Note: the PDK is modified. The flow below ran on IHP SG13G2 with a modified .lib file, in which the cells' delays, pin capacitances and power were randomly rescaled. The results are therefore not those of the original IHP SG13G2. The other PDK files (.lef, .gds, wire RC) are unchanged.

===== src/rtl/vector_multi_reduce_unit_if.sv =====
// Data/config bus of the vector reduce unit: master drives vectors and config,
// slave (the unit) returns reduced vectors aligned with eof and chain id.
interface vector_multi_reduce_unit_if #(
  parameter int N          = 8,
  parameter int DATA_WIDTH = 32,
  parameter int MAX_CHAINS = 4
);
  localparam int CW = (MAX_CHAINS > 1) ? $clog2(MAX_CHAINS) : 1;

  logic                           valid_in;
  logic                           eof_in;
  logic [CW-1:0]                  chainId_in;
  logic                           tracing;
  logic [7:0]                     configId;
  logic [7:0]                     configData;
  logic [N-1:0][DATA_WIDTH-1:0]   vector_in;
  logic                           valid_out;
  logic [N-1:0][DATA_WIDTH-1:0]   vector_out;
  logic                           eof_out;
  logic [CW-1:0]                  chainId_out;

  modport master (
    output valid_in, eof_in, chainId_in, tracing, configId, configData, vector_in,
    input  valid_out, vector_out, eof_out, chainId_out
  );

  modport slave (
    input  valid_in, eof_in, chainId_in, tracing, configId, configData, vector_in,
    output valid_out, vector_out, eof_out, chainId_out
  );
endinterface


===== src/rtl/vector_multi_reduce_unit.sv =====
// Pipelined per-chain vector reducer: pass, sum, max, min, group sum and
// cross-vector accumulate, one registered tree level per cycle.
module vector_multi_reduce_unit #(
  parameter int                    N                  = 8,
  parameter int                    DATA_WIDTH         = 32,
  parameter int                    M                  = 2,
  parameter int                    MAX_CHAINS         = 4,
  parameter logic [7:0]            PERSONAL_CONFIG_ID = 8'd0,
  parameter logic [MAX_CHAINS*8-1:0] INITIAL_FIRMWARE = '0
) (
  input  logic                       clk,
  input  logic                       reset_n,
  vector_multi_reduce_unit_if.slave  bus
);
  localparam int LV  = $clog2(N);
  localparam int GLV = $clog2(N / M);
  localparam int CW  = (MAX_CHAINS > 1) ? $clog2(MAX_CHAINS) : 1;
  localparam logic [8:0] CHAINS9 = 9'(MAX_CHAINS);

  localparam logic [2:0] MODE_SUM   = 3'd1;
  localparam logic [2:0] MODE_MAX   = 3'd2;
  localparam logic [2:0] MODE_MIN   = 3'd3;
  localparam logic [2:0] MODE_GROUP = 3'd4;
  localparam logic [2:0] MODE_ACC   = 3'd5;

  typedef logic [N-1:0][DATA_WIDTH-1:0] vec_t;

  // One tree level: pairs (2i, 2i+1) fold into lane i; group mode stops folding
  // once each group has collapsed to a single lane. Other codes pass through.
  function automatic vec_t reduce_level(input vec_t d, input logic [2:0] mode, input int lvl);
    vec_t                  r;
    logic [DATA_WIDTH-1:0] a;
    logic [DATA_WIDTH-1:0] b;
    logic                  combine;
    combine = (mode == MODE_SUM) || (mode == MODE_MAX) || (mode == MODE_MIN) ||
              (mode == MODE_ACC) || ((mode == MODE_GROUP) && (lvl <= GLV));
    r = d;
    if (combine) begin
      r = '0;
      for (int i = 0; i < N / 2; i++) begin
        if (i < (N >> lvl)) begin
          a = d[2*i];
          b = d[2*i+1];
          if (mode == MODE_MAX)      r[i] = ($signed(a) > $signed(b)) ? a : b;
          else if (mode == MODE_MIN) r[i] = ($signed(a) < $signed(b)) ? a : b;
          else                       r[i] = a + b;
        end
      end
    end
    return r;
  endfunction

  logic [7:0]            firmware_reg [MAX_CHAINS];
  logic [DATA_WIDTH-1:0] acc_reg      [MAX_CHAINS];

  vec_t          data_reg  [LV];
  logic [2:0]    mode_reg  [LV];
  logic [CW-1:0] chain_reg [LV];
  logic          valid_reg [LV];
  logic          eof_reg   [LV];
  vec_t          level_next [1:LV];

  logic [8:0]            cfg_offset;
  logic                  cfg_hit;
  logic [CW-1:0]         cfg_idx;
  logic [DATA_WIDTH-1:0] acc_sum;
  vec_t                  acc_vec;

  assign cfg_offset = {1'b0, bus.configId} - {1'b0, PERSONAL_CONFIG_ID};
  assign cfg_hit    = !bus.tracing && (bus.configId >= PERSONAL_CONFIG_ID) && (cfg_offset < CHAINS9);
  assign cfg_idx    = cfg_offset[CW-1:0];

  always_ff @(posedge clk or negedge reset_n) begin
    if (!reset_n) begin
      for (int i = 0; i < MAX_CHAINS; i++) firmware_reg[i] <= INITIAL_FIRMWARE[i*8 +: 8];
    end else if (cfg_hit) begin
      firmware_reg[cfg_idx] <= bus.configData;
    end
  end

  // Stage 0: the mode is latched here so reconfiguration never affects in-flight vectors.
  always_ff @(posedge clk or negedge reset_n) begin
    if (!reset_n) begin
      valid_reg[0] <= 1'b0;
      eof_reg[0]   <= 1'b0;
      chain_reg[0] <= '0;
      mode_reg[0]  <= '0;
    end else begin
      valid_reg[0] <= bus.valid_in & bus.tracing;
      eof_reg[0]   <= bus.eof_in;
      chain_reg[0] <= bus.chainId_in;
      mode_reg[0]  <= firmware_reg[bus.chainId_in][2:0];
    end
  end

  always_ff @(posedge clk) begin
    if (bus.valid_in && bus.tracing) data_reg[0] <= bus.vector_in;
  end

  generate
    for (genvar gi = 1; gi < LV; gi++) begin : g_stage
      always_comb level_next[gi] = reduce_level(data_reg[gi-1], mode_reg[gi-1], gi);

      always_ff @(posedge clk or negedge reset_n) begin
        if (!reset_n) begin
          valid_reg[gi] <= 1'b0;
          eof_reg[gi]   <= 1'b0;
          chain_reg[gi] <= '0;
          mode_reg[gi]  <= '0;
        end else begin
          valid_reg[gi] <= valid_reg[gi-1];
          eof_reg[gi]   <= eof_reg[gi-1];
          chain_reg[gi] <= chain_reg[gi-1];
          mode_reg[gi]  <= mode_reg[gi-1];
        end
      end

      always_ff @(posedge clk) begin
        if (valid_reg[gi-1]) data_reg[gi] <= level_next[gi];
      end
    end
  endgenerate

  always_comb begin
    level_next[LV] = reduce_level(data_reg[LV-1], mode_reg[LV-1], LV);
    acc_sum        = acc_reg[chain_reg[LV-1]] + level_next[LV][0];
    acc_vec        = '0;
    acc_vec[0]     = acc_sum;
  end

  // Final level doubles as the output register; accumulate beats only surface on eof.
  always_ff @(posedge clk or negedge reset_n) begin
    if (!reset_n) begin
      bus.valid_out   <= 1'b0;
      bus.eof_out     <= 1'b0;
      bus.chainId_out <= '0;
      bus.vector_out  <= '0;
      for (int i = 0; i < MAX_CHAINS; i++) acc_reg[i] <= '0;
    end else begin
      bus.valid_out <= 1'b0;
      bus.eof_out   <= 1'b0;
      if (valid_reg[LV-1]) begin
        if (mode_reg[LV-1] == MODE_ACC) begin
          if (eof_reg[LV-1]) begin
            bus.valid_out             <= 1'b1;
            bus.eof_out               <= 1'b1;
            bus.chainId_out           <= chain_reg[LV-1];
            bus.vector_out            <= acc_vec;
            acc_reg[chain_reg[LV-1]] <= '0;
          end else begin
            acc_reg[chain_reg[LV-1]] <= acc_sum;
          end
        end else begin
          bus.valid_out   <= 1'b1;
          bus.eof_out     <= eof_reg[LV-1];
          bus.chainId_out <= chain_reg[LV-1];
          bus.vector_out  <= level_next[LV];
        end
      end
      if (cfg_hit) acc_reg[cfg_idx] <= '0;
    end
  end
endmodule


===== src/flat_wrapper.sv =====
// flat-port wrapper written by rule: the top's interface ports become plain ports
module vector_multi_reduce_unit_flat 
#(
  parameter int                    N                  = 8,
  parameter int                    DATA_WIDTH         = 32,
  parameter int                    M                  = 2,
  parameter int                    MAX_CHAINS         = 4,
  parameter logic [7:0]            PERSONAL_CONFIG_ID = 8'd0,
  parameter logic [MAX_CHAINS*8-1:0] INITIAL_FIRMWARE = '0
)
  (clk, reset_n, bus_valid_in, bus_eof_in, bus_chainId_in, bus_tracing, bus_configId, bus_configData, bus_vector_in, bus_valid_out, bus_vector_out, bus_eof_out, bus_chainId_out);
  vector_multi_reduce_unit_if #(.N(N), .DATA_WIDTH(DATA_WIDTH), .MAX_CHAINS(MAX_CHAINS)) bus_i ();
  input  logic clk;
  input  logic reset_n;
  input wire logic [$bits(bus_i.valid_in)-1:0] bus_valid_in;
  input wire logic [$bits(bus_i.eof_in)-1:0] bus_eof_in;
  input wire logic [$bits(bus_i.chainId_in)-1:0] bus_chainId_in;
  input wire logic [$bits(bus_i.tracing)-1:0] bus_tracing;
  input wire logic [$bits(bus_i.configId)-1:0] bus_configId;
  input wire logic [$bits(bus_i.configData)-1:0] bus_configData;
  input wire logic [$bits(bus_i.vector_in)-1:0] bus_vector_in;
  output wire logic [$bits(bus_i.valid_out)-1:0] bus_valid_out;
  output wire logic [$bits(bus_i.vector_out)-1:0] bus_vector_out;
  output wire logic [$bits(bus_i.eof_out)-1:0] bus_eof_out;
  output wire logic [$bits(bus_i.chainId_out)-1:0] bus_chainId_out;
  assign bus_i.valid_in = bus_valid_in;
  assign bus_i.eof_in = bus_eof_in;
  assign bus_i.chainId_in = bus_chainId_in;
  assign bus_i.tracing = bus_tracing;
  assign bus_i.configId = bus_configId;
  assign bus_i.configData = bus_configData;
  assign bus_i.vector_in = bus_vector_in;
  assign bus_valid_out = bus_i.valid_out;
  assign bus_vector_out = bus_i.vector_out;
  assign bus_eof_out = bus_i.eof_out;
  assign bus_chainId_out = bus_i.chainId_out;
  vector_multi_reduce_unit #(.N(N), .DATA_WIDTH(DATA_WIDTH), .M(M), .MAX_CHAINS(MAX_CHAINS), .PERSONAL_CONFIG_ID(PERSONAL_CONFIG_ID), .INITIAL_FIRMWARE(INITIAL_FIRMWARE)) u_core (.clk(clk), .reset_n(reset_n), .bus(bus_i));
endmodule

===== config.mk =====
export PLATFORM = ihp-sg13g2
export DESIGN_NAME = vector_multi_reduce_unit_flat
export DESIGN_NICKNAME = d
export VERILOG_FILES = /design/src/rtl/vector_multi_reduce_unit_if.sv /design/src/rtl/vector_multi_reduce_unit.sv /design/src/flat_wrapper.sv
export SDC_FILE = /design/constraint.sdc
export NUM_CORES = 2
export LEC_CHECK = 0
export BUFFER_PORTS_ARGS = -buffer_cell sg13g2_buf_2
export CAP_MARGIN = 20
export CORE_ASPECT_RATIO = 0.6
export CORE_MARGIN = 24
export CORE_UTILIZATION = 60
export DETAILED_ROUTE_END_ITERATION = 12
export LIB_FILES = /design/modified/sg13g2_stdcell_typ_1p20V_25C.lib
export PLACE_DENSITY = 0.79
export SETUP_SLACK_MARGIN = 0.02
export SYNTH_ARGS = -nofsm -noshare
export SYNTH_HDL_FRONTEND = slang
export SYNTH_SLANG_ARGS = --single-unit

===== constraint.sdc =====
create_clock -name clk -period 8.6 [get_ports clk]
set_input_delay 1.72 -clock clk [delete_from_list [all_inputs] [get_ports clk]]
set_output_delay 1.72 -clock clk [all_outputs]
set_load 0.005 [all_outputs]

===== ihp-sg13g2_excerpts/config.mk =====
# From ihp-sg13g2/config.mk (excerpt)
# The design's config.mk overrides what is set with ?=.
export DONT_USE_CELLS += \
sg13g2_lgcp_1 \
sg13g2_sighold \
sg13g2_slgcp_1 \
sg13g2_dfrbp_2
export MIN_ROUTING_LAYER    ?= Metal2
export MAX_ROUTING_LAYER    ?= Metal5

===== ihp-sg13g2_excerpts/tech.lef =====
# From ihp-sg13g2/lef/sg13g2_tech.lef (excerpt)
LAYER Metal2
  TYPE ROUTING ;
  DIRECTION VERTICAL ;
  PITCH 0.48 ;
  WIDTH 0.20 ;
END Metal2
LAYER Metal3
  TYPE ROUTING ;
  DIRECTION HORIZONTAL ;
  PITCH 0.42 ;
  WIDTH 0.20 ;
END Metal3
LAYER Metal4
  TYPE ROUTING ;
  DIRECTION VERTICAL ;
  PITCH 0.48 ;
  WIDTH 0.20 ;
END Metal4
LAYER Metal5
  TYPE ROUTING ;
  DIRECTION HORIZONTAL ;
  PITCH 0.42 ;
  WIDTH 0.20 ;
END Metal5
# From ihp-sg13g2/lef/sg13g2_stdcell.lef (excerpt)
SITE CoreSite
  CLASS CORE ;
  SIZE 0.48 BY 3.78 ;
END CoreSite

===== ihp-sg13g2_excerpts/setRC.tcl =====
# From ihp-sg13g2/setRC.tcl (excerpt)
# Resistance in kohm and capacitance in pF, per um of wire. Final timing uses extracted values instead.
set_layer_rc -layer Metal2 -resistance 2.53519E-03 -capacitance 1.69121E-04
set_layer_rc -layer Metal3 -resistance 1.54329E-03 -capacitance 1.82832E-04
set_layer_rc -layer Metal4 -resistance 6.31424E-04 -capacitance 1.66454E-04
set_layer_rc -layer Metal5 -resistance 6.84051E-04 -capacitance 8.57431E-05
set_wire_rc -signal -resistance 2.07259E-03 -capacitance 1.73072E-04
set_wire_rc -clock -resistance 2.48603E-03 -capacitance 1.44812E-04

===== ihp-sg13g2_excerpts/modified/cells.lib =====
/* modified .lib: these are not the original PDK's values */
/* An excerpt, not the whole library; the values are the modified ones that the flow read. Cells:
   for some kinds of gate, the type with the most instances after synthesis. Some cells of the worst
   setup path after synthesis are included. Delay tables are given for some arcs of that path, cut
   to the rows and columns near its slews and loads. Of an arc's conditions, only those that set its
   delay on the path are kept. Further tables are examples, with their first few index points only.
   Everything else is left out. */
/* /design/modified/sg13g2_stdcell_typ_1p20V_25C.lib (modified) */
library (sg13g2_stdcell_typ_1p20V_25C) {
  delay_model : table_lookup;
  capacitive_load_unit (1,pf);
  leakage_power_unit : "1pW";
  time_unit : "1ns";
  voltage_unit : "1V";
  nom_voltage : 1.2;
  power_lut_template (POWER_7x7ds1) {
    variable_1 : input_transition_time;
    variable_2 : total_output_net_capacitance;
  }
  lu_table_template (TIMING_DELAY_7x7ds1) {
    variable_1 : input_net_transition;
    variable_2 : total_output_net_capacitance;
  }
  power_lut_template (passive_POWER_7x1ds1) {
    variable_1 : input_transition_time;
  }
  cell (sg13g2_a21o_1) {
    area : 12.7008;
    pin (X) {
      direction : "output";
      function : "((A1*A2)+B1)";
      timing () {
        related_pin : "A2";
        timing_sense : positive_unate;
        timing_type : combinational;
        when : "!B1";
        cell_fall (TIMING_DELAY_7x7ds1) {
          index_1 ("0.0186, 0.0966, 0.174");
          index_2 ("0.001, 0.0234");
          values ( \
            "0.0935143, 0.153481", \
            "0.122578, 0.183156", \
            "0.142804, 0.204662" \
          );
        }
      }
    }
    pin (A1) {
      direction : "input";
      capacitance : 0.00288063;
    }
    pin (A2) {
      direction : "input";
      capacitance : 0.00297578;
    }
    pin (B1) {
      direction : "input";
      capacitance : 0.00278953;
    }
  }
  cell (sg13g2_a21oi_1) {
    area : 9.072;
    cell_leakage_power : 223.23;
    pin (Y) {
      direction : "output";
      function : "!((A1*A2)+B1)";
    }
    pin (A1) {
      direction : "input";
      capacitance : 0.00319476;
    }
    pin (A2) {
      direction : "input";
      capacitance : 0.00323246;
    }
    pin (B1) {
      direction : "input";
      capacitance : 0.00305099;
    }
  }
  cell (sg13g2_and2_1) {
    area : 9.072;
    cell_leakage_power : 246.322;
    pin (X) {
      direction : "output";
      function : "(A*B)";
    }
    pin (A) {
      direction : "input";
      capacitance : 0.0030765;
    }
    pin (B) {
      direction : "input";
      capacitance : 0.00306871;
    }
  }
  cell (sg13g2_and4_1) {
    area : 14.5152;
    pin (X) {
      direction : "output";
      function : "(A*B*C*D)";
      timing () {
        related_pin : "C";
        timing_sense : positive_unate;
        timing_type : combinational;
        cell_rise (TIMING_DELAY_7x7ds1) {
          index_1 ("0.0186, 0.0966, 0.174");
          index_2 ("0.001, 0.0234");
          values ( \
            "0.0909036, 0.146658", \
            "0.10987, 0.165818", \
            "0.124326, 0.181043" \
          );
        }
      }
    }
    pin (A) {
      direction : "input";
      capacitance : 0.00286742;
    }
    pin (B) {
      direction : "input";
      capacitance : 0.00301991;
    }
    pin (C) {
      direction : "input";
      capacitance : 0.00301434;
    }
    pin (D) {
      direction : "input";
      capacitance : 0.00302397;
    }
  }
  cell (sg13g2_buf_1) {
    area : 7.2576;
    cell_leakage_power : 140.103;
    pin (X) {
      direction : "output";
      function : "A";
      internal_power () {
        related_pin : "A";
        rise_power (POWER_7x7ds1) {
          index_1 ("0.0186, 0.0966");
          index_2 ("0.001, 0.0234");
          values ( \
            "0.00720017, 0.00771677", \
            "0.00685824, 0.00728168" \
          );
        }
      }
    }
    pin (A) {
      direction : "input";
      capacitance : 0.00203705;
    }
  }
  cell (sg13g2_buf_4) {
    area : 14.5152;
    pin (X) {
      direction : "output";
      function : "A";
      timing () {
        related_pin : "A";
        timing_sense : positive_unate;
        timing_type : combinational;
        cell_fall (TIMING_DELAY_7x7ds1) {
          index_1 ("0.0186, 0.0966");
          index_2 ("0.001, 0.0936");
          values ( \
            "0.0530779, 0.107649", \
            "0.0848683, 0.140297" \
          );
        }
      }
    }
    pin (A) {
      direction : "input";
      capacitance : 0.00333193;
    }
  }
  cell (sg13g2_dfrbpq_1) {
    area : 48.9888;
    cell_leakage_power : 791.3;
    pin (Q) {
      direction : "output";
      function : "IQ";
      timing () {
        related_pin : "CLK";
        timing_sense : non_unate;
        timing_type : rising_edge;
        cell_rise (TIMING_DELAY_7x7ds1) {
          index_1 ("0.0186, 0.0966, 0.174");
          index_2 ("0.001, 0.0234");
          values ( \
            "0.0844085, 0.11964", \
            "0.104697, 0.140239", \
            "0.118558, 0.154035" \
          );
        }
      }
    }
    pin (CLK) {
      direction : "input";
      capacitance : 0.0025758;
      internal_power () {
        rise_power (passive_POWER_7x1ds1) {
          index_1 ("0.0186, 0.0966, 0.174");
          values ( \
            "0.0142504, 0.013752, 0.0137861" \
          );
        }
      }
    }
    pin (D) {
      direction : "input";
      capacitance : 0.00132025;
    }
    pin (RESET_B) {
      direction : "input";
      capacitance : 0.00473059;
    }
    ff (IQ,IQN) {
      clear : "RESET_B'";
      clocked_on : "CLK";
      next_state : "D";
    }
  }
  cell (sg13g2_inv_1) {
    area : 5.4432;
    cell_leakage_power : 139.867;
    pin (Y) {
      direction : "output";
      function : "!(A)";
      timing () {
        related_pin : "A";
        timing_sense : negative_unate;
        timing_type : combinational;
        cell_rise (TIMING_DELAY_7x7ds1) {
          index_1 ("0.0186, 0.0966, 0.174");
          index_2 ("0.001, 0.0234");
          values ( \
            "0.0141896, 0.0585789", \
            "0.027485, 0.0878915", \
            "0.0341269, 0.111111" \
          );
        }
      }
    }
    pin (A) {
      direction : "input";
      capacitance : 0.00235131;
    }
  }
  cell (sg13g2_mux2_1) {
    area : 18.144;
    cell_leakage_power : 401.533;
    pin (X) {
      direction : "output";
      function : "(!S*A0)+(S*A1)";
      timing () {
        related_pin : "A0";
        timing_sense : positive_unate;
        timing_type : combinational;
        cell_rise (TIMING_DELAY_7x7ds1) {
          index_1 ("0.0186, 0.0966, 0.174");
          index_2 ("0.001, 0.0234");
          values ( \
            "0.0653205, 0.123709", \
            "0.0946831, 0.153347", \
            "0.114664, 0.174066" \
          );
        }
      }
    }
    pin (A0) {
      direction : "input";
      capacitance : 0.00228005;
    }
    pin (A1) {
      direction : "input";
      capacitance : 0.00236538;
    }
    pin (S) {
      direction : "input";
      capacitance : 0.00414125;
    }
  }
  cell (sg13g2_nand2_1) {
    area : 7.2576;
    cell_leakage_power : 87.7452;
    pin (Y) {
      direction : "output";
      function : "!(A*B)";
    }
    pin (A) {
      direction : "input";
      capacitance : 0.00239532;
    }
    pin (B) {
      direction : "input";
      capacitance : 0.00247184;
    }
  }
  cell (sg13g2_nand4_1) {
    area : 10.8864;
    pin (Y) {
      direction : "output";
      function : "!(A*B*C*D)";
      timing () {
        related_pin : "B";
        timing_sense : negative_unate;
        timing_type : combinational;
        cell_rise (TIMING_DELAY_7x7ds1) {
          index_1 ("0.0186, 0.0966");
          index_2 ("0.001, 0.0234, 0.039");
          values ( \
            "0.0299937, 0.0908704, 0.132456", \
            "0.0574915, 0.132645, 0.175263" \
          );
        }
      }
    }
    pin (A) {
      direction : "input";
      capacitance : 0.00238295;
    }
    pin (B) {
      direction : "input";
      capacitance : 0.00249858;
    }
    pin (C) {
      direction : "input";
      capacitance : 0.00251413;
    }
    pin (D) {
      direction : "input";
      capacitance : 0.00248945;
    }
  }
  cell (sg13g2_nor2_1) {
    area : 7.2576;
    cell_leakage_power : 111.947;
    pin (Y) {
      direction : "output";
      function : "!(A+B)";
    }
    pin (A) {
      direction : "input";
      capacitance : 0.00367922;
    }
    pin (B) {
      direction : "input";
      capacitance : 0.00353206;
    }
  }
  cell (sg13g2_nor2b_1) {
    area : 9.072;
    pin (Y) {
      direction : "output";
      function : "!(A+!B_N)";
      timing () {
        related_pin : "A";
        timing_sense : negative_unate;
        timing_type : combinational;
        cell_fall (TIMING_DELAY_7x7ds1) {
          index_1 ("0.0186, 0.0966");
          index_2 ("0.001, 0.0234");
          values ( \
            "0.021209, 0.0715011", \
            "0.0417868, 0.116194" \
          );
        }
      }
    }
    pin (A) {
      direction : "input";
      capacitance : 0.00353741;
    }
    pin (B_N) {
      direction : "input";
      capacitance : 0.00274178;
    }
  }
  cell (sg13g2_o21ai_1) {
    area : 9.072;
    cell_leakage_power : 200.091;
    pin (Y) {
      direction : "output";
      function : "!((A1+A2)*B1)";
      timing () {
        related_pin : "A1";
        timing_sense : negative_unate;
        timing_type : combinational;
        cell_rise (TIMING_DELAY_7x7ds1) {
          index_1 ("0.0186, 0.0966");
          index_2 ("0.001, 0.0234, 0.039");
          values ( \
            "0.051468, 0.172193, 0.254858", \
            "0.0734182, 0.197145, 0.280027" \
          );
        }
      }
      internal_power () {
        related_pin : "B1";
        rise_power (POWER_7x7ds1) {
          index_1 ("0.0186, 0.0966, 0.174");
          index_2 ("0.001, 0.0234");
          values ( \
            "0.00205411, 0.00267701", \
            "0.00186809, 0.00239073", \
            "0.00204793, 0.00221528" \
          );
        }
      }
    }
    pin (A1) {
      direction : "input";
      capacitance : 0.00340527;
    }
    pin (A2) {
      direction : "input";
      capacitance : 0.00337401;
    }
    pin (B1) {
      direction : "input";
      capacitance : 0.00324173;
    }
  }
  cell (sg13g2_or2_1) {
    area : 9.072;
    cell_leakage_power : 129.831;
    pin (X) {
      direction : "output";
      function : "(A+B)";
    }
    pin (A) {
      direction : "input";
      capacitance : 0.00254281;
    }
    pin (B) {
      direction : "input";
      capacitance : 0.00236603;
    }
  }
  cell (sg13g2_or4_1) {
    area : 14.5152;
    pin (X) {
      direction : "output";
      function : "(A+B+C+D)";
      timing () {
        related_pin : "B";
        timing_sense : positive_unate;
        timing_type : combinational;
        cell_rise (TIMING_DELAY_7x7ds1) {
          index_1 ("0.0966, 0.174");
          index_2 ("0.001, 0.0234, 0.039");
          values ( \
            "0.0713618, 0.116652, 0.14562", \
            "0.0900636, 0.13614, 0.165071" \
          );
        }
      }
    }
    pin (A) {
      direction : "input";
      capacitance : 0.00266549;
    }
    pin (B) {
      direction : "input";
      capacitance : 0.00257206;
    }
    pin (C) {
      direction : "input";
      capacitance : 0.00253832;
    }
    pin (D) {
      direction : "input";
      capacitance : 0.00245376;
    }
  }
  cell (sg13g2_tiehi) {
    area : 7.2576;
    cell_leakage_power : 102.196;
    pin (L_HI) {
      direction : "output";
      function : "1";
    }
  }
  cell (sg13g2_xnor2_1) {
    area : 14.5152;
    cell_leakage_power : 350.581;
    pin (Y) {
      direction : "output";
      function : "!(A^B)";
      timing () {
        related_pin : "A";
        timing_sense : non_unate;
        timing_type : combinational;
        cell_rise (TIMING_DELAY_7x7ds1) {
          index_1 ("0.0186, 0.0966, 0.174");
          index_2 ("0.001, 0.0234");
          values ( \
            "0.0304618, 0.104392", \
            "0.0458852, 0.122406", \
            "0.0554664, 0.137966" \
          );
        }
      }
    }
    pin (A) {
      direction : "input";
      capacitance : 0.00539692;
    }
    pin (B) {
      direction : "input";
      capacitance : 0.00488478;
    }
  }
}

The following results are with the modified .lib, not the original.
* Cells and area after synthesis, for the excerpt's cell types
** Cells by type
- dfrbpq_1 :: number 1189, area 58247.7 um^2
- o21ai_1 :: number 1111, area 10079.0 um^2
- buf_1 :: number 1080, area 7838.2 um^2
- nor2_1 :: number 757, area 5494.0 um^2
- inv_1 :: number 717, area 3902.8 um^2
- nand2_1 :: number 705, area 5116.6 um^2
- a21oi_1 :: number 687, area 6232.5 um^2
- mux2_1 :: number 408, area 7402.8 um^2
- a21o_1 :: number 352, area 4470.7 um^2
- xnor2_1 :: number 213, area 3091.7 um^2
- and2_1 :: number 128, area 1161.2 um^2
- nor2b_1 :: number 107, area 970.7 um^2
- or2_1 :: number 100, area 907.2 um^2
- buf_4 :: number 94, area 1364.4 um^2
- nand4_1 :: number 82, area 892.7 um^2
- or4_1 :: number 29, area 420.9 um^2
- and4_1 :: number 28, area 406.4 um^2
- tiehi :: number 1, area 7.3 um^2
- other types (23) :: number 2317, area 26389.8 um^2
- total :: number 10105, area 144396.6 um^2

* Worst setup path after synthesis, arc by arc
No wires, ideal clock.
** Launch
- Kind :: register to register
- Launch clock arrival :: 0.0000 ns
** Arcs
- dfrbpq_1 :: arc CLK to Q, edge in and out rise to rise, input slew 0.0000 ns, fanout 1, output load 0.0078 pF, arc delay 0.0903 ns
- buf_8 :: arc A to X, edge in and out rise to rise, input slew 0.0234 ns, fanout 9, output load 0.0291 pF, arc delay 0.0588 ns
- a21o_1 :: arc A2 to X, edge in and out rise to rise, input slew 0.0239 ns, fanout 1, output load 0.0078 pF, arc delay 0.1009 ns
- buf_8 :: arc A to X, edge in and out rise to rise, input slew 0.0436 ns, fanout 5, output load 0.0141 pF, arc delay 0.0622 ns
- nand3_1 :: arc C to Y, edge in and out rise to fall, input slew 0.0186 ns, fanout 1, output load 0.0023 pF, arc delay 0.0625 ns
- buf_2 :: arc A to X, edge in and out fall to fall, input slew 0.0504 ns, fanout 3, output load 0.0072 pF, arc delay 0.0716 ns
- nand4_1 :: arc B to Y, edge in and out fall to rise, input slew 0.0219 ns, fanout 2, output load 0.0057 pF, arc delay 0.0440 ns
- and4_1 :: arc C to X, edge in and out rise to rise, input slew 0.0542 ns, fanout 1, output load 0.0078 pF, arc delay 0.1166 ns
- buf_8 :: arc A to X, edge in and out rise to rise, input slew 0.0385 ns, fanout 2, output load 0.0187 pF, arc delay 0.0616 ns
- buf_16 :: arc A to X, edge in and out rise to rise, input slew 0.0202 ns, fanout 10, output load 0.0327 pF, arc delay 0.0536 ns
- a221oi_1 :: arc A1 to Y, edge in and out rise to fall, input slew 0.0189 ns, fanout 1, output load 0.0032 pF, arc delay 0.0569 ns
- buf_4 :: arc A to X, edge in and out fall to fall, input slew 0.0661 ns, fanout 5, output load 0.0259 pF, arc delay 0.0873 ns
- (+14 left out)
- and2_1 :: arc B to X, edge in and out rise to rise, input slew 0.0366 ns, fanout 1, output load 0.0024 pF, arc delay 0.0551 ns
- buf_2 :: arc A to X, edge in and out rise to rise, input slew 0.0169 ns, fanout 4, output load 0.0123 pF, arc delay 0.0616 ns
- nor2b_1 :: arc A to Y, edge in and out rise to fall, input slew 0.0312 ns, fanout 1, output load 0.0029 pF, arc delay 0.0292 ns
- a21o_1 :: arc A2 to X, edge in and out fall to fall, input slew 0.0235 ns, fanout 1, output load 0.0020 pF, arc delay 0.0980 ns
- buf_1 :: arc A to X, edge in and out fall to fall, input slew 0.0230 ns, fanout 3, output load 0.0105 pF, arc delay 0.0662 ns
- nor4_1 :: arc C to Y, edge in and out fall to rise, input slew 0.0358 ns, fanout 1, output load 0.0026 pF, arc delay 0.1184 ns
- or4_1 :: arc B to X, edge in and out rise to rise, input slew 0.1052 ns, fanout 1, output load 0.0078 pF, arc delay 0.0873 ns
- buf_8 :: arc A to X, edge in and out rise to rise, input slew 0.0303 ns, fanout 7, output load 0.0356 pF, arc delay 0.0638 ns
- buf_16 :: arc A to X, edge in and out rise to rise, input slew 0.0268 ns, fanout 10, output load 0.0406 pF, arc delay 0.0576 ns
- nand3_1 :: arc A to Y, edge in and out rise to fall, input slew 0.0208 ns, fanout 1, output load 0.0029 pF, arc delay 0.0541 ns
- a21o_1 :: arc A2 to X, edge in and out fall to fall, input slew 0.0482 ns, fanout 1, output load 0.0029 pF, arc delay 0.1097 ns
- a21o_1 :: arc A2 to X, edge in and out fall to fall, input slew 0.0256 ns, fanout 1, output load 0.0013 pF, arc delay 0.0970 ns
** End of the path
- Arrival :: 3.0977 ns
- Required time :: 8.5362 ns
- Slack :: 5.4385 ns

The following results are with the modified .lib, not the original.
==> impl_metrics.ini <==
[layout]
final_core_util_pct = 67.5
regArea_mm2 = 0.0582
multi_input_area_mm2 = 0.0705
diodes = 0
layout.cells.non_filler = 11300
final_common_cell = dfrbpq_1
fill_cells = 11300
drive_gt1_share_pct = 7.33
largest_reg_flops = 768
final_area_mm2 = 0.160
syn2layout_area_growth_pct = 10.8
final_nets = 11500
final_cell_mix = dfrbpq_1 (1189), o21ai_1 (1111), buf_1 (1027), tiehi (768), nor2_1 (757)

[cts]
clockBufferDepth = 4
cts_buffers = 198
path_clk_slew_ns = 0.02
post-cts-setup-buffers = 0
cts_resized = 0
clock_latency_ns = 0.37
clockRootBuffer = buf_16
clkSinkCount = 1189
cts_tree = done
hold_buffers = 0
htreeDepth = 5

[global_routing]
antenna_found_initial = 1
grt_pass1_wl_um = 586000
grt_max_degree = 17
grt_usage_pct = 17.1
grt_pass1_vias = 75800
grt_overflow = 0

[floorplan]
die_area_mm2 = 0.292
rows = 99
placeableCoreArea_mm2 = 0.237
fp.dieH_um = 428
taps = 0
die_x_um = 681
io_pins = 539
start_util_pct = 61.0

[timing]
fanout_violations = 1
fin_ws_ns = 3.59
setup_viol = 0
tns_ns = 0
max-slew-margin-rel_pct = 63.4
hold_viol_final = 0
fin_crit_sh_pct = 58.3
whs_ns = 0.0996
rsz0062_at_grt = no
tightest_slew_ns = 0.918
finClkSkew_ns = 0.0331
fin_crit_ns = 5.01
clock.fmax_ghz = 0.200
report.final.slew_viol_count = 0

[setup_path]
crit_fanout = 7
ff2ff_setup_slack_ns = 3.59
cp-endpoint = u_core.acc_reg[126]
crit_required_ns = 8.87
startpoint = u_core.data_reg[0][564]
cp_slowest_cell = nor3_2
cpPeakStageDelay_ns = 0.38
critPathCaptureType = flip-flop
rr_worst_depth = 26
critPathLaunchType = flip-flop
reg2reg_to = u_core.acc_reg[126]
critical_path_class = reg -> reg
cp.arrival_ns = 5.28
r2r_start = u_core.data_reg[0][564]

[logic_synthesis]
ys_types = 41
syn_inst = 10100
yosysSeqAreaShare_pct = 40.3
syn_area_per_cell_um2 = 14.3
yosys_warnings = 2
synthesis.area_mm2 = 0.144
synth-seq-cells = 1189

[placed_design]
io_buffers = 533
hpwl_um = 330000
dp.cells = 11100
place.gp.congestion = 0.626
place_area_mm2 = 0.150
dp_slack_ns = 3.93

[drt]
wl_um = 405000
viasPerCell = 6.98
ant_nets = 0
drt_first_pass_iters = 5
dr.first_iter.drc_count = 7349
wl_per_cell_um = 36.0
drc = 0
vias = 78600

[power]
ir_drop_uv = 4110
p_per_area_mw_per_mm2 = 150
total_power_mw = 24.0
total_leakage_power_nw = 9720

[status]
failed_checks = max-fanout violations
status = complete, but fails checks

[min_path]
hp-class = reg -> reg

[job]
maxCapViolCount = 0
## synthesized netlist by cell type, drive strengths merged
master | instances | area (um2)
buf | 1380 | 11800
dfrbpq | 1189 | 58200
o21ai | 1111 | 10100
nor2 | 766 | 5590
inv | 720 | 3920
nand2 | 710 | 5170
a21oi | 705 | 6490
nand3 | 564 | 5120
nor3 | 425 | 3990
mux2 | 409 | 7420
a21o | 352 | 4470
a22oi | 305 | 3310
a221oi | 281 | 4080
xnor2 | 213 | 3090
nand2b | 145 | 1320
and2 | 128 | 1160
nor4 | 118 | 1520
nor2b | 111 | 1020
or2 | 100 | 907
nand4 | 82 | 893
xor2 | 82 | 1190
or3 | 51 | 650
and3 | 34 | 432
mux4 | 34 | 1300
nand3b | 32 | 406
or4 | 29 | 421
and4 | 28 | 406
tiehi | 1 | 7.26
## power breakdown
group | total, mW | switching [mW] | internal, mW
sequential | 11.8 | 0.682 | 11.2
combinational | 5.95 | 3.47 | 2.48
clock | 6.19 | 1.72 | 4.47
total | 24.0 | 5.87 | 18.1
## area by class of cell
| class | count | area share (%) |
|---|---|---|
| Multi-Input combinational cell | 6815 | 44.0 |
| Inverter | 720 | 2.45 |
| Sequential cell | 1189 | 36.4 |
| Tie cell | 768 | 3.48 |
| Clock buffer | 210 | 5.94 |
| Timing Repair Buffer | 1561 | 7.69 |
## layer usage
| layer | global-route usage, % | wire length (um) | vias up |
|---|---|---|---|
| Metal1 | - | - | 37100 |
| Metal3 | 32.3 | 205000 | 5024 |
| Metal2 | 34.2 | 162000 | 35900 |
| Metal5 | 1.07 | 10400 | - |
| Metal4 | 0.938 | 27500 | 571 |
## kinds of logic (layout without fill, tap and decap cells)
kind of cell	after synthesis	count (layout)	share of synthesized area, %
AOI/OAI and AO/OA	2754	2754	19.7
xor gates and xnor gates	295	295	2.97
buffers and inverters	2100	2491	10.9
DFF	1189	1189	40.3
muxes	443	443	6.04
other	1	768	0.00503
and+or+nand+nor	3323	3323	20.1
## how the worst min path moves through the flow
| stage | cells after the start | endpoint | from |
|---|---|---|---|
| 4_1_cts | 2 | u_core.data_reg[0][648] | u_core.data_reg[0][392] |
| 6_report | 0 | u_core.chain_reg[1] | u_core.chain_reg[3] |
| 3_3_place_gp | 0 | u_core.chain_reg[3] | u_core.chain_reg[5] |
| 3_5_place_dp | 0 | u_core.chain_reg[2] | u_core.chain_reg[4] |
| 2_1_floorplan | 0 | u_core.chain_reg[0] | u_core.chain_reg[2] |
| 5_1_grt | 2 | u_core.data_reg[0][653] | u_core.data_reg[0][397] |
## critical path: cells and delay by family, from the launching register on
family	cells	cell delay [ns]
flops	1	0.12
mux	1	0.18
simple gates	12	2.35
xor+xnor	2	0.27
compound gates	8	1.55
buf+inv	3	0.47
Power figures use the tool's default switching activity.
